`src/rtl/uart_fifo_ext_if.sv`:
```
// Bus bundle between the UART register block and its FIFO.
// Carries write/read requests, control strobes and the decoded status.
interface uart_fifo_ext_if #(
    parameter int DW = 8,
    parameter int AW = 4
);
    logic          flush;
    logic          err_clr;
    logic          wr;
    logic [DW-1:0] wrdata;
    logic          rd;
    logic [DW-1:0] rddata;
    logic          empty;
    logic          full;
    logic          almost_full;
    logic          almost_empty;
    logic [AW:0]   count;
    logic          overflow;
    logic          underflow;

    modport master (
        output flush, err_clr, wr, wrdata, rd,
        input  rddata, empty, full, almost_full,
        input  almost_empty, count, overflow, underflow
    );

    modport slave (
        input  flush, err_clr, wr, wrdata, rd,
        output rddata, empty, full, almost_full,
        output almost_empty, count, overflow, underflow
    );
endinterface

```
`src/rtl/uart_fifo_ext.sv`:
```
// Parametrised UART FIFO: standard or first-word-fall-through read,
// occupancy count, watermarks, sticky error flags and flush.
module uart_fifo_ext #(
    parameter int DW        = 8,
    parameter int AW        = 4,
    parameter int AFULL_TH  = (1 << AW) - 4,
    parameter int AEMPTY_TH = 2,
    parameter int FWFT      = 0
) (
    input logic            clk,
    input logic            rst,
    uart_fifo_ext_if.slave bus
);
    localparam int DEPTH = 1 << AW;
    localparam logic [AW:0] DEPTH_C = (AW + 1)'(DEPTH);
    localparam logic [AW:0] AF_C    = (AW + 1)'(AFULL_TH);
    localparam logic [AW:0] AE_C    = (AW + 1)'(AEMPTY_TH);

    logic [DW-1:0] mem [DEPTH];
    logic [AW-1:0] wr_ptr;
    logic [AW-1:0] rd_ptr;
    logic [AW:0]   cnt;
    logic          ovf_q;
    logic          udf_q;
    logic          is_empty;
    logic          is_full;
    logic          rd_acc;
    logic          wr_acc;

    assign is_empty = (cnt == '0);
    assign is_full  = (cnt == DEPTH_C);
    // A pop frees a slot in the same cycle, so a full FIFO still takes a write.
    assign rd_acc   = bus.rd && !is_empty;
    assign wr_acc   = bus.wr && (!is_full || rd_acc);

    always_ff @(posedge clk) begin
        if (!rst && !bus.flush && wr_acc)
            mem[wr_ptr] <= bus.wrdata;
    end

    always_ff @(posedge clk) begin
        if (rst) begin
            wr_ptr <= '0;
            rd_ptr <= '0;
            cnt    <= '0;
            ovf_q  <= 1'b0;
            udf_q  <= 1'b0;
        end else if (bus.flush) begin
            wr_ptr <= '0;
            rd_ptr <= '0;
            cnt    <= '0;
        end else begin
            if (wr_acc)
                wr_ptr <= wr_ptr + 1'b1;
            if (rd_acc)
                rd_ptr <= rd_ptr + 1'b1;
            if (wr_acc && !rd_acc)
                cnt <= cnt + 1'b1;
            else if (rd_acc && !wr_acc)
                cnt <= cnt - 1'b1;
            ovf_q <= (bus.wr && is_full && !bus.rd) || (ovf_q && !bus.err_clr);
            udf_q <= (bus.rd && is_empty) || (udf_q && !bus.err_clr);
        end
    end

    generate
        if (FWFT != 0) begin : g_fwft
            assign bus.rddata = mem[rd_ptr];
        end else begin : g_std
            logic [DW-1:0] rd_q;
            always_ff @(posedge clk) begin
                if (rst)
                    rd_q <= '0;
                else if (!bus.flush && rd_acc)
                    rd_q <= mem[rd_ptr];
            end
            assign bus.rddata = rd_q;
        end
    endgenerate

    assign bus.count        = cnt;
    assign bus.empty        = is_empty;
    assign bus.full         = is_full;
    assign bus.almost_full  = (cnt >= AF_C);
    assign bus.almost_empty = (cnt <= AE_C);
    assign bus.overflow     = ovf_q;
    assign bus.underflow    = udf_q;
endmodule

```
`src/flat_wrapper.sv`:
```
// flat-port wrapper written by rule: the top's interface ports become plain ports
module uart_fifo_ext_flat 
#(
    parameter int DW        = 8,
    parameter int AW        = 4,
    parameter int AFULL_TH  = (1 << AW) - 4,
    parameter int AEMPTY_TH = 2,
    parameter int FWFT      = 0
)
  (clk, rst, bus_flush, bus_err_clr, bus_wr, bus_wrdata, bus_rd, bus_rddata, bus_empty, bus_full, bus_almost_full, bus_almost_empty, bus_count, bus_overflow, bus_underflow);
  uart_fifo_ext_if #(.DW(DW), .AW(AW)) bus_i ();
  input logic clk;
  input logic rst;
  input wire logic [$bits(bus_i.flush)-1:0] bus_flush;
  input wire logic [$bits(bus_i.err_clr)-1:0] bus_err_clr;
  input wire logic [$bits(bus_i.wr)-1:0] bus_wr;
  input wire logic [$bits(bus_i.wrdata)-1:0] bus_wrdata;
  input wire logic [$bits(bus_i.rd)-1:0] bus_rd;
  output wire logic [$bits(bus_i.rddata)-1:0] bus_rddata;
  output wire logic [$bits(bus_i.empty)-1:0] bus_empty;
  output wire logic [$bits(bus_i.full)-1:0] bus_full;
  output wire logic [$bits(bus_i.almost_full)-1:0] bus_almost_full;
  output wire logic [$bits(bus_i.almost_empty)-1:0] bus_almost_empty;
  output wire logic [$bits(bus_i.count)-1:0] bus_count;
  output wire logic [$bits(bus_i.overflow)-1:0] bus_overflow;
  output wire logic [$bits(bus_i.underflow)-1:0] bus_underflow;
  assign bus_i.flush = bus_flush;
  assign bus_i.err_clr = bus_err_clr;
  assign bus_i.wr = bus_wr;
  assign bus_i.wrdata = bus_wrdata;
  assign bus_i.rd = bus_rd;
  assign bus_rddata = bus_i.rddata;
  assign bus_empty = bus_i.empty;
  assign bus_full = bus_i.full;
  assign bus_almost_full = bus_i.almost_full;
  assign bus_almost_empty = bus_i.almost_empty;
  assign bus_count = bus_i.count;
  assign bus_overflow = bus_i.overflow;
  assign bus_underflow = bus_i.underflow;
  uart_fifo_ext #(.DW(DW), .AW(AW), .AFULL_TH(AFULL_TH), .AEMPTY_TH(AEMPTY_TH), .FWFT(FWFT)) u_core (.clk(clk), .rst(rst), .bus(bus_i));
endmodule
```
`config.mk`:
```
export PLATFORM = ihp-sg13g2
export DESIGN_NAME = uart_fifo_ext_flat
export DESIGN_NICKNAME = d
export VERILOG_FILES = /design/src/rtl/uart_fifo_ext_if.sv /design/src/rtl/uart_fifo_ext.sv /design/src/flat_wrapper.sv
export SDC_FILE = /design/constraint.sdc
export NUM_CORES = 1
export LEC_CHECK = 0
export CORE_UTILIZATION = 35
export DETAILED_ROUTE_END_ITERATION = 10
export DONT_BUFFER_PORTS = 1
export PLACE_DENSITY = 0.62
export SYNTH_ARGS = -nofsm -noshare
export SYNTH_HDL_FRONTEND = slang
export SYNTH_SLANG_ARGS = --single-unit
```
`constraint.sdc`:
```
create_clock -name clk -period 1.6 [get_ports clk]
set_input_delay 0.32 -clock clk [delete_from_list [all_inputs] [get_ports clk]]
set_output_delay 0.32 -clock clk [all_outputs]
set_load 0.01 [all_outputs]
```
; After elaboration in Yosys (flattened, before gate mapping)
; Memory sizes are Yosys's and may differ from the RTL's. A register that Yosys moved wholly into a read port is not among the register bits.
; Index checks and enable logic that the tools add are counted.
; W data, S select, Z words.
[classes]
order_cmp = 2
mux = 4
add_sub_neg = 4
n_eq_ne = 1
reduce_logical = 26
[op_table]
columns = cell, count
row1 = $logic_and A1 B1 Y1, 12
row2 = $mux W5, 2
row3 = $add A4 B1 Y4 const B, 2
row4 = $logic_not A1 Y1, 8
row5 = $add A5 B1 Y5 const B, 1
row6 = $eq A5 B5 Y1 const B, 1
row7 = $ge A5 B4 Y1 const B, 1
row8 = $le A5 B2 Y1 const B, 1
row9 = $logic_not A5 Y1, 1
row10 = $sub A5 B1 Y5 const B, 1
row11 = $logic_or A1 B1 Y1, 3
row12 = $mux W1, 2
row13 = $reduce_bool A2 Y1, 1
row14 = $reduce_or A2 Y1, 1
[totals]
reg_bits = 15
elab_cells = 43
in_bits = 14
ramBits = 128
memories = 1
[memory_table]
columns = name, words, width, rd, rd_clocked_by_memory_dff, write_ports, line
row1 = u_core.mem, 16, 8, 1, 1, 1, uart_fifo_ext.sv:19  ; logic [DW-1:0] mem [DEPTH];

; Depth between registers and ports, before layout
; Gate-level depths: netlist (run 1).
[depth]
ltp_word = 9
mapped_depth = 8
mapped_depth_nobuf = 5

; Least setup slack after synthesis (run 1)
; OpenSTA, ideal clock, no wires.
[synth_path]
kind = input to register
from = input rst
to = memory u_core.mem[10][6]
path_stages = 8
n_path_buf = 3
slack_ps = 238
setup_ps = 122
t_arrival_ps = 1240
cell_sequence = buf_8 or2_1 buf_4 nor2_2 nand4_1 nor2_2 buf_8 mux2_1
[synth_via]
elab_chain_len = 5
[synth_lines]
columns = item, line
row1 = start: declaration, flat_wrapper.sv:13  ; input logic rst;
row2 = $logic_not A1 Y1, uart_fifo_ext.sv:37  ; if (!rst && !bus.flush && wr_acc)
row3 = $logic_and A1 B1 Y1 (2 in series), uart_fifo_ext.sv:37
row4 = $mux W1, uart_fifo_ext.sv:37
row5 = $mux W1 (not written as such), uart_fifo_ext.sv:38  ; mem[wr_ptr] <= bus.wrdata;
row6 = end: declaration, uart_fifo_ext.sv:19
; No other way between the ends.

; Final worst setup path (run 1)
[layout_path]
from = register u_core.cnt[1], in the netlist u_core.bus.count[1]
to = output bus_empty
[layout_via]
elab_chain_len = 1
[layout_lines]
columns = item, line
row1 = start: declaration, uart_fifo_ext.sv:22  ; logic [AW:0] cnt;
row2 = start signal: assignment, uart_fifo_ext.sv:58  ; cnt <= cnt + 1'b1;
row3 = start signal: assignment, uart_fifo_ext.sv:60  ; cnt <= cnt - 1'b1;
row4 = $logic_not A5 Y1, uart_fifo_ext.sv:30  ; assign is_empty = (cnt == '0);
row5 = end: declaration, flat_wrapper.sv:20  ; output wire logic [$bits(bus_i.empty)-1:0] bus_empty;
; No other way between the ends.

==> results of run 1 <==
## power groups by stage
stage	Clock, mW	Sequential [mW]	Combinational, mW
floorplan	0	5.33	0.281
global placement	0	5.34	0.280
detailed placement	0	5.35	0.283
CTS	4.33	5.30	0.289
global route	4.52	5.31	0.326
finish	4.29	5.30	0.293
## path summary, 6_finish.rpt
check                                         end  slack [ps]  cells after the start                 from
worst max-delay path                    bus_empty         130                      4  u_core.bus.count[1]
worst min-delay path             u_core.mem[6][4]          80                      1        bus_wrdata[4]
worst max register to register  u_core.mem[10][2]         200                      8  u_core.bus.count[1]
worst min register to register   u_core.mem[1][6]         320                      1     u_core.mem[1][6]
## registers in the layout, summed over array words and instances, names as in the netlist
name	cells
u_core.rd_ptr	4
u_core.bus.underflow	1
u_core.bus.overflow	1
u_core.mem	128
u_core.bus.rddata	8
u_core.wr_ptr	4
u_core.bus.count	5
## cells in the mapped netlist, drive strengths merged (9+ instances only)
master / number / share of area (%)
a21oi: 11 / 0.80
a22oi: 9 / 0.74
buf: 57 / 5.1
dfrbpq: 151 / 56
mux2: 142 / 20
mux4: 32 / 9.3
nand2: 11 / 0.63
nor2: 25 / 1.6
nor2b: 14 / 1.0
o21ai: 12 / 0.83
## area by class of cell
cell class	count	area share [%]
repair buffers	39	2.228
flip-flops and latches	151	47.82
clock buffers	49	9.723
multi-input cells	300	32.62
clock inverters	9	0.3167
inverters	6	0.2111
tie cells	151	7.084
## per-stage QoR
stage / hold WS [ps] / setup slack, ps / instance area (µm²) / utilization [%] / total power [mW]
global route: 52.12 / 17.29 / 15470 / 42.31 / 10.16
floorplan: 285.2 / 237.5 / 14240 / - / 5.609
finish: 82.19 / 128.9 / 15470 / 42.31 / 9.889
detailed placement: 310.7 / 107.4 / 13890 / 37.99 / 5.630
global placement: 305.9 / 143.2 / 13890 / 37.99 / 5.624
CTS: 64.71 / 86.65 / 15470 / 42.30 / 9.926
## repair_timing
action | 4_1_cts | 5_1_grt
gates cloned | 0 | 0
endpoints found under the setup margin | 1 | 4
hold buffers | 1 | 0
setup buffers | 1 | 0
gates resized for setup | 0 | 1
endpoints found under the hold margin | 2 | 0
## logic make-up (layout without fill, tap and decap cells)
family,after synthesis,count (layout),share of synthesized area (%)
and+or+nand+nor,84,84,6.014
xor gates and xnor gates,9,9,0.9931
muxes,174,174,28.86
DFF,151,151,56.24
other,1,151,0.05517
buffers and inverters,63,103,5.379
AOI/OAI and AO/OA,33,33,2.466
## metal layers
metal   vias up  routed length (µm)  share of wire [%]  GRT usage (%)
Metal5        -                   7              0.031              0
Metal4        2                 101               0.45              0
Metal3       35                9435                 42          9.108
Metal2     1978               12770                 57          15.12
Metal1     2223                   -                  -              -
==> results.toml, run 1 <==
[run_status]
outcome = "complete, but fails checks"
violations = "fanout limit"

[floorplan]
core_um2 = 36560
num_tap_cells = 0
die_h_um = 228.9
initial_core_util_pct = 35.98
io_pins = 33
die_area_um2 = 52380
die_w_um = 228.9
row_count = 50

[clock_network]
insertion_delay_ps = 370
cts_tree = "built"
numCtsBuffers = 49
cts.sinks = 151
clockBufferDepth = 3
h-tree-depth = 5
cts_root_buf = "buf_8"
clkTransAtPathRegs_ps = 30

[grt]
grtUsageTotal_pct = 5.909
grt_max_degree = 17
antenna_found_initial = 0
grt_pass1_vias = 4661
grt_first_pass_wirelength_mm = 34.16
grt_overflow_total = 0

[finish]
diodes = 0
ff_latch_area_um2 = 7397
fillerInstances = 2111
most-common-layout-cells = "dfrbpq_1, tiehi, mux2_1, buf_8, mux4_1"
synthToLayoutAreaGrowth_pct = 17.60
nets = 712
finalNonFillerCells = 705
drive_gt1_share_pct = 11.77
multi_input_area_um2 = 5046

[synthesis]
synth-main-ff-cell = "dfrbpq_1"
syn_avg_cell_area_um2 = 25.54
syn_area_um2 = 13150
syn_inst = 515
synth_warnings = 1
synth-seq-area-share_pct = 56.24
synth-seq-cells = 151
synth_cell_type_count = 35

[drt]
via_count = 4238
drt-total-wl_mm = 22.31
drt_iter0_markers = 145
postRouteAntennaNets = 0
wl_per_cell_um = 31.65
avgViaCountPerCell = 6.011
firstDrtPassIters = 4
drc = 0

[pwr]
p_per_area_nw_per_um2 = 639.2
switching_share_pct = 15.01
p_sw_mw = 1.484
p_seq_share_pct = 53.6
p_leak_nw = 1417
power.share.clock_pct = 43.4
ir_drop_mv = 3.464
combPwrFrac_pct = 3.0
intPower_mw = 8.403

[worst_setup_path]
crit_path_end_kind = "output port"
crit_family = "simple AND/OR/NAND/NOR gates"
crit_required_ps = 1280
worstPathArrival_ps = 1150
slowest_delay_ps = 250
startpoint_type = "flop"
path_buf_inv = 2
cp_slowest_cell = "dfrbpq_1"
cp_max_fo = 7
path_class = "reg -> out"
worstPathCellList = "nor4_2 -> buf_1 -> nand2b_1 -> inv_1"

[placement]
dp_cells = 645
dpl.hpwl_mm = 15.68
port_buffers = 0
place_congestion = 0.4379

[sta]
fmax_mhz = 679.8
slew_headroom_pct = 85.01
finalSetupViolations = 0
tightest_slew_ps = 375.8
fin_crit_sh_pct = 91.94
final.setup_skew_ps = 6.247
totalNegativeSetupSlack_ps = 0
finalMaxSlewViolations = 0
drv_fanout = 1
rsz0062_at_grt = "false"
hold_viol = 0
fin_crit_ps = 1471

[run]
maxCapViolCount = 0

[min_path]
min_path_type = "in -> reg"
Note: power is estimated with default switching activity, not from simulation.
==> run 2, diff against run 1 <==
--- a/config.mk
+++ b/config.mk
@@ -5,6 +5,7 @@
 export SDC_FILE = /design/constraint.sdc
 export NUM_CORES = 1
 export LEC_CHECK = 0
+export ABC_AREA = 1
 export CORE_UTILIZATION = 35
 export DETAILED_ROUTE_END_ITERATION = 10
 export DONT_BUFFER_PORTS = 1
==> run 2 against run 1 <==
Against the previous run: the flow still finishes with violations (fanout limit); register-to-register slack got worse by 30 ps; worst hold slack better by 15 ps; sequential share of layout area down 1.7 points; clock skew is 4.6 ps higher; clock power barely moved; final cell count is 51% higher; synthesized cell count increased by 54%; non-clock buffer count is 70 higher; critical path type is now reg -> reg; critical endpoint is now u_core.mem[5][7]; largest cell class unchanged; largest power group unchanged.
==> results.toml, run 2 <==
[worst_setup_path]
worstPathCellList = "nor2_2 -> nand3_1 -> nor2b_2 -> nor2b_2 -> nand2_2 -> nor3_2 -> buf_1 -> buf_8 -> nand2_2 -> buf_1 -> o21ai_1"
slowest_delay_ps = 190
path_buf_inv = 3
cp_slowest_cell = "dfrbpq_1"
crit_required_ps = 1840
crit_path_end_kind = "flop"
startpoint_type = "flop"
worstPathArrival_ps = 1670
ff2ff_setup_slack_ps = 170
path_class = "reg -> reg"
crit_family = "simple AND/OR/NAND/NOR gates"
cp_max_fo = 8

[floorplan]
io_pins = 33
initial_core_util_pct = 35.80
row_count = 50
die_h_um = 227.6
num_tap_cells = 0
die_area_um2 = 51820
die_w_um = 227.6
core_um2 = 36290

[clock_network]
numCtsBuffers = 49
clkTransAtPathRegs_ps = 30
cts_root_buf = "buf_8"
insertion_delay_ps = 370
h-tree-depth = 5
cts_tree = "built"
clockBufferDepth = 3
cts.sinks = 151

[synthesis]
synth_top_area_cell = "dfrbpq_1"
synth_top_area_share_pct = 56.95
syn_avg_cell_area_um2 = 16.34
syn_area_um2 = 12990
synth-seq-area-share_pct = 56.95
synth-main-ff-cell = "dfrbpq_1"
synth_cell_type_count = 28
post-synth-top-count-cell = "nand2_1"
syn_inst = 795
synthTopCellsByCount = "nand2_1, dfrbpq_1, o21ai_1"
synthTopCellsByArea = "dfrbpq_1, o21ai_1, nand2_1"
synth_warnings = 1
synth-seq-cells = 151

[pwr]
p_per_area_nw_per_um2 = 624.4
p_leak_nw = 1352
ir_drop_mv = 8.239

[run_status]
violations = "fanout limit"
outcome = "complete, but fails checks"

[drt]
via_count = 5990
firstDrtPassIters = 5
postRouteAntennaNets = 0
drt-total-wl_mm = 25.86
drc = 0
drt_iter0_markers = 287
wl_per_cell_um = 24.33
avgViaCountPerCell = 5.635

[sta]
slew_headroom_pct = 87.61
fmax_mhz = 699.0
fin_crit_sh_pct = 89.42
totalNegativeSetupSlack_ps = 0
tightest_slew_ps = 310.8
hold_viol = 0
fin_ws_ps = 169.3
finalMaxSlewViolations = 0
drv_fanout = 1
finalSetupViolations = 0
final.setup_skew_ps = 10.87
fin_crit_ps = 1431
rsz0062_at_grt = "false"

[grt]
grtUsageTotal_pct = 6.740
grt_first_pass_wirelength_mm = 39.94
antenna_found_initial = 0
grt_max_degree = 17
grt_overflow_total = 0
grt_pass1_vias = 6070

[finish]
largest_reg_flops = 128
finish.instance_area_um2 = 16060
most-common-layout-cells = "nand2_1, tiehi, dfrbpq_1, o21ai_1, buf_1"
drive_gt1_share_pct = 9.690
nets = 1070
largest_register = "u_core.mem"
diodes = 0
synthToLayoutAreaGrowth_pct = 23.61
final_common_cell = "nand2_1"

[placement]
place_area_um2 = 14370
place_congestion = 0.4368
port_buffers = 0
dpl.hpwl_mm = 19.38
dp_slack_ps = -7.956

[run]
maxCapViolCount = 0

[min_path]
min_path_type = "in -> reg"
-- run 2: kinds of logic (layout without fill, tap and decap cells) --
| logic type | after synthesis | in the layout | share of synthesized area, % |
|---|---|---|---|
| other cells | 1 | 151 | 0.05588 |
| compound gates | 200 | 200 | 14.50 |
| simple gates | 362 | 362 | 23.08 |
| buf+inv | 79 | 197 | 5.141 |
| flops | 151 | 151 | 56.95 |
| mux | 2 | 2 | 0.2794 |
-- run 2: final timing paths --
path,to,startpoint,cells past startpoint
setup / recovery,u_core.mem[5][7],u_core.bus.count[0],11
hold / removal,u_core.mem[9][6],bus_wrdata[6],2
setup reg to reg,u_core.mem[5][7],u_core.bus.count[0],11
hold reg to reg,u_core.mem[8][4],u_core.mem[8][4],2
-- run 2: area by class of cell --
class,count,area (µm²)
Clock buffer,49,1504
Multi-Input combinational cell,564,4921
Fill cell,2174,20230
Clock inverter,9,48.99
Inverter,30,166.9
Sequential cell,151,7399
Tie cell,151,1096
Timing Repair Buffer,109,919.9
-- run 2: what timing repair did --
| action | 4_1_cts | 5_1_grt |
|---|---|---|
| endpoints found under the setup margin | 0 | 36 |
| hold buffers | 1 | 1 |
| gates resized for setup | 0 | 5 |
| hold endpoints to repair | 1 | 1 |
| setup buffers | 0 | 9 |
-- run 2: per-layer routing --
| layer | up-vias | track usage [%] | routed length, µm |
|---|---|---|---|
| Metal1 | 3182 | - | - |
| Metal2 | 2714 | 16.08 | 13450 |
| Metal3 | 94 | 11.32 | 11960 |
| Metal4 | 0 | 0 | 456 |
| Metal5 | - | 0 | 0 |
-- run 2: per-stage QoR --
stage          utilization [%]  std cells  power (mW)  hold slack [ps]
6_report                 44.25       1063       10.02            97.48
5_1_grt                  44.25       1063       10.31            76.66
4_1_cts                  43.94       1053       10.06          0.09359
3_5_place_dp             39.61        994       5.761            278.9
3_3_place_gp             39.57        992       5.755            275.0
2_1_floorplan                -        945       5.635            265.6
-- run 2: worst reg2reg max path: stages (launching register included) --
cell	delay [ps]
dfrbpq_1	190
nor2_2	60
nand3_1	60
nor2b_2	40
nor2b_2	110
nand2_2	100
nor3_2	160
buf_1	130
buf_8	90
nand2_2	70
buf_1	180
o21ai_1	110
-- run 2: power by group --
group / total (mW) / internal, mW / switching, mW
clock network: 4.30 / 2.98 / 1.32
registers: 5.33 / 5.28 / 0.0446
logic: 0.398 / 0.140 / 0.257
total: 10.0 / 8.40 / 1.62
==> run 3, diff against run 2 <==
--- a/config.mk
+++ b/config.mk
@@ -6,10 +6,11 @@
 export NUM_CORES = 1
 export LEC_CHECK = 0
 export ABC_AREA = 1
-export CORE_UTILIZATION = 35
+export CORE_UTILIZATION = 45
 export DETAILED_ROUTE_END_ITERATION = 10
 export DONT_BUFFER_PORTS = 1
-export PLACE_DENSITY = 0.62
+export PLACE_DENSITY = 0.73
+export SETUP_SLACK_MARGIN = 0.3
 export SYNTH_ARGS = -nofsm -noshare
 export SYNTH_HDL_FRONTEND = slang
 export SYNTH_SLANG_ARGS = --single-unit
==> run 3 against run 2 <==
Against the previous run: worst setup slack better by 110 ps; sequential share of layout area shrank 2.0 points; wire length is 2.4% higher; utilization up 15 points; the flow still finishes with violations (fanout limit); fmax increased by 8.0%.
==> results.toml, run 3 (synthesized netlist as in run 2, its figures left out) <==
[drt]
wl_per_cell_um = 24.28
drc = 0
firstDrtPassIters = 5
top_layer_used = "Metal4"
wl_metal3_mm = 11.71
wl_metal2_mm = 13.66
avgViaCountPerCell = 5.712
drt-total-wl_mm = 26.49
drt_iter0_markers = 424
via_count = 6232
postRouteAntennaNets = 0
wl_metal4_mm = 1.114

[grt]
grt_first_pass_wirelength_mm = 40.38
grt_overflow_total = 0
antenna_found_initial = 0
grt_pass1_vias = 6200
grtUsageTotal_pct = 8.422
grt_max_degree = 17

[finish]
drive_gt1_share_pct = 16.32
final_common_cell = "tiehi"
largest_register = "u_core.mem"
diodes = 0
finish.instance_area_um2 = 16800
largest_reg_flops = 128
finalNonFillerCells = 1091
synthToLayoutAreaGrowth_pct = 29.32
most-common-layout-cells = "tiehi, o21ai_1, dfrbpq_1, nand2_1, buf_1"
nets = 1098

[placement]
port_buffers = 0
dp_cells = 990
place_area_um2 = 14300
dpl.hpwl_mm = 18.85
place_congestion = 0.4488

[worst_setup_path]
startpoint_type = "flop"
crit_path_end_kind = "flop"
ff2ff_setup_slack_ps = 280
r2r_cells = 11
cp_slowest_cell = "dfrbpq_1"
crit_required_ps = 1830
path_class = "reg -> reg"
crit_path_frequent_cell = "nand2_2"
worstPathCellList = "nor2_2 -> nand3_1 -> nor2b_2 -> nor2b_2 -> nand2_2 -> inv_2 -> nand2_2 -> nor2_2 -> nand2_2 -> buf_4 -> o21ai_1"
cp_max_fo = 8
worstPathArrival_ps = 1560
slowest_delay_ps = 190

[clock_network]
cts_tree = "built"
h-tree-depth = 5
clockBufferDepth = 3
clkTransAtPathRegs_ps = 30
numCtsBuffers = 49
insertion_delay_ps = 380
cts_root_buf = "buf_8"
cts.sinks = 151

[sta]
finalMaxSlewViolations = 0
totalNegativeSetupSlack_ps = 0
final.setup_skew_ps = 15.77
hold_viol = 0
fmax_mhz = 755.1
finalSetupViolations = 0
slew_headroom_pct = 88.18
whs_ps = 111.8
fin_crit_ps = 1324
drv_fanout = 1
fin_crit_sh_pct = 82.77
rsz0062_at_grt = "true"
tightest_slew_ps = 296.4

[run_status]
violations = "fanout limit"
outcome = "complete, but fails checks"

[floorplan]
die_h_um = 204.9
io_pins = 33
num_tap_cells = 0
die_w_um = 204.9
row_count = 44
initial_core_util_pct = 46.09
core_um2 = 28180
die_area_um2 = 41980

[run]
maxCapViolCount = 0

[min_path]
min_path_type = "in -> reg"
hold_depth = 3

[pwr]
ir_drop_mv = 5.618
p_per_area_nw_per_um2 = 598.4
p_leak_nw = 822.5
finalPower_mw = 10.05
==> run 3: changes by cell type in the layout (fill, tap and decap cells not counted), sizes merged <==
cell,before,now
buf,156,185
dlygate4sd3,2,1
==> run 3: final timing paths <==
kind	start	endpoint
min reg2reg	u_core.mem[13][4]	u_core.mem[13][4]
max reg2reg	u_core.bus.count[0]	u_core.mem[3][5]
min	bus_flush	u_core.bus.underflow
max	u_core.bus.count[0]	u_core.mem[3][5]
==> run 3: metal layers <==
metal / track usage (%) / vias up
Metal1: - / 3228
Metal2: 20.99 / 2838
Metal3: 13.48 / 166
Metal4: 0 / 0
Metal5: 0 / -
==> run 3: timing repair <==
item,CTS,global route
hold buffers,1,0
gates resized for setup,30,104
setup buffers,10,32
hold endpoints to repair,2,0
pin swaps,7,13
setup endpoints to repair,138,137
==> run 3: final cells by class <==
| cell class | count | area [µm²] |
|---|---|---|
| clock inverter | 9 | 48.99 |
| fill | 1447 | 11380 |
| clock buffer | 49 | 1504 |
| inverter | 30 | 176.0 |
| timing repair buffer | 137 | 1522 |
| tie | 151 | 1096 |
| sequential | 151 | 7405 |
| multi-input combinational | 564 | 5046 |
==> run 3: power breakdown <==
group / internal (mW) / switching, mW
Combinational: 0.157 / 0.266
Sequential: 5.28 / 0.0552
Clock: 2.98 / 1.31
Total: 8.42 / 1.63
==> run 3: per-stage QoR <==
stage	setup WS (ps)	util, %
2_1_floorplan	301.5	-
3_3_place_gp	76.70	50.73
3_5_place_dp	39.70	50.73
4_1_cts	300.2	56.93
5_1_grt	147.2	59.61
6_report	275.7	59.61
==> run 3: worst max-delay path: cells and delay by family (launching register included) <==
kind	cells	cell delay, ps
AND/OR/NAND/NOR	8	730
buffers and inverters	2	180
AO/OA/AOI/OAI	1	90
flip-flops	1	190
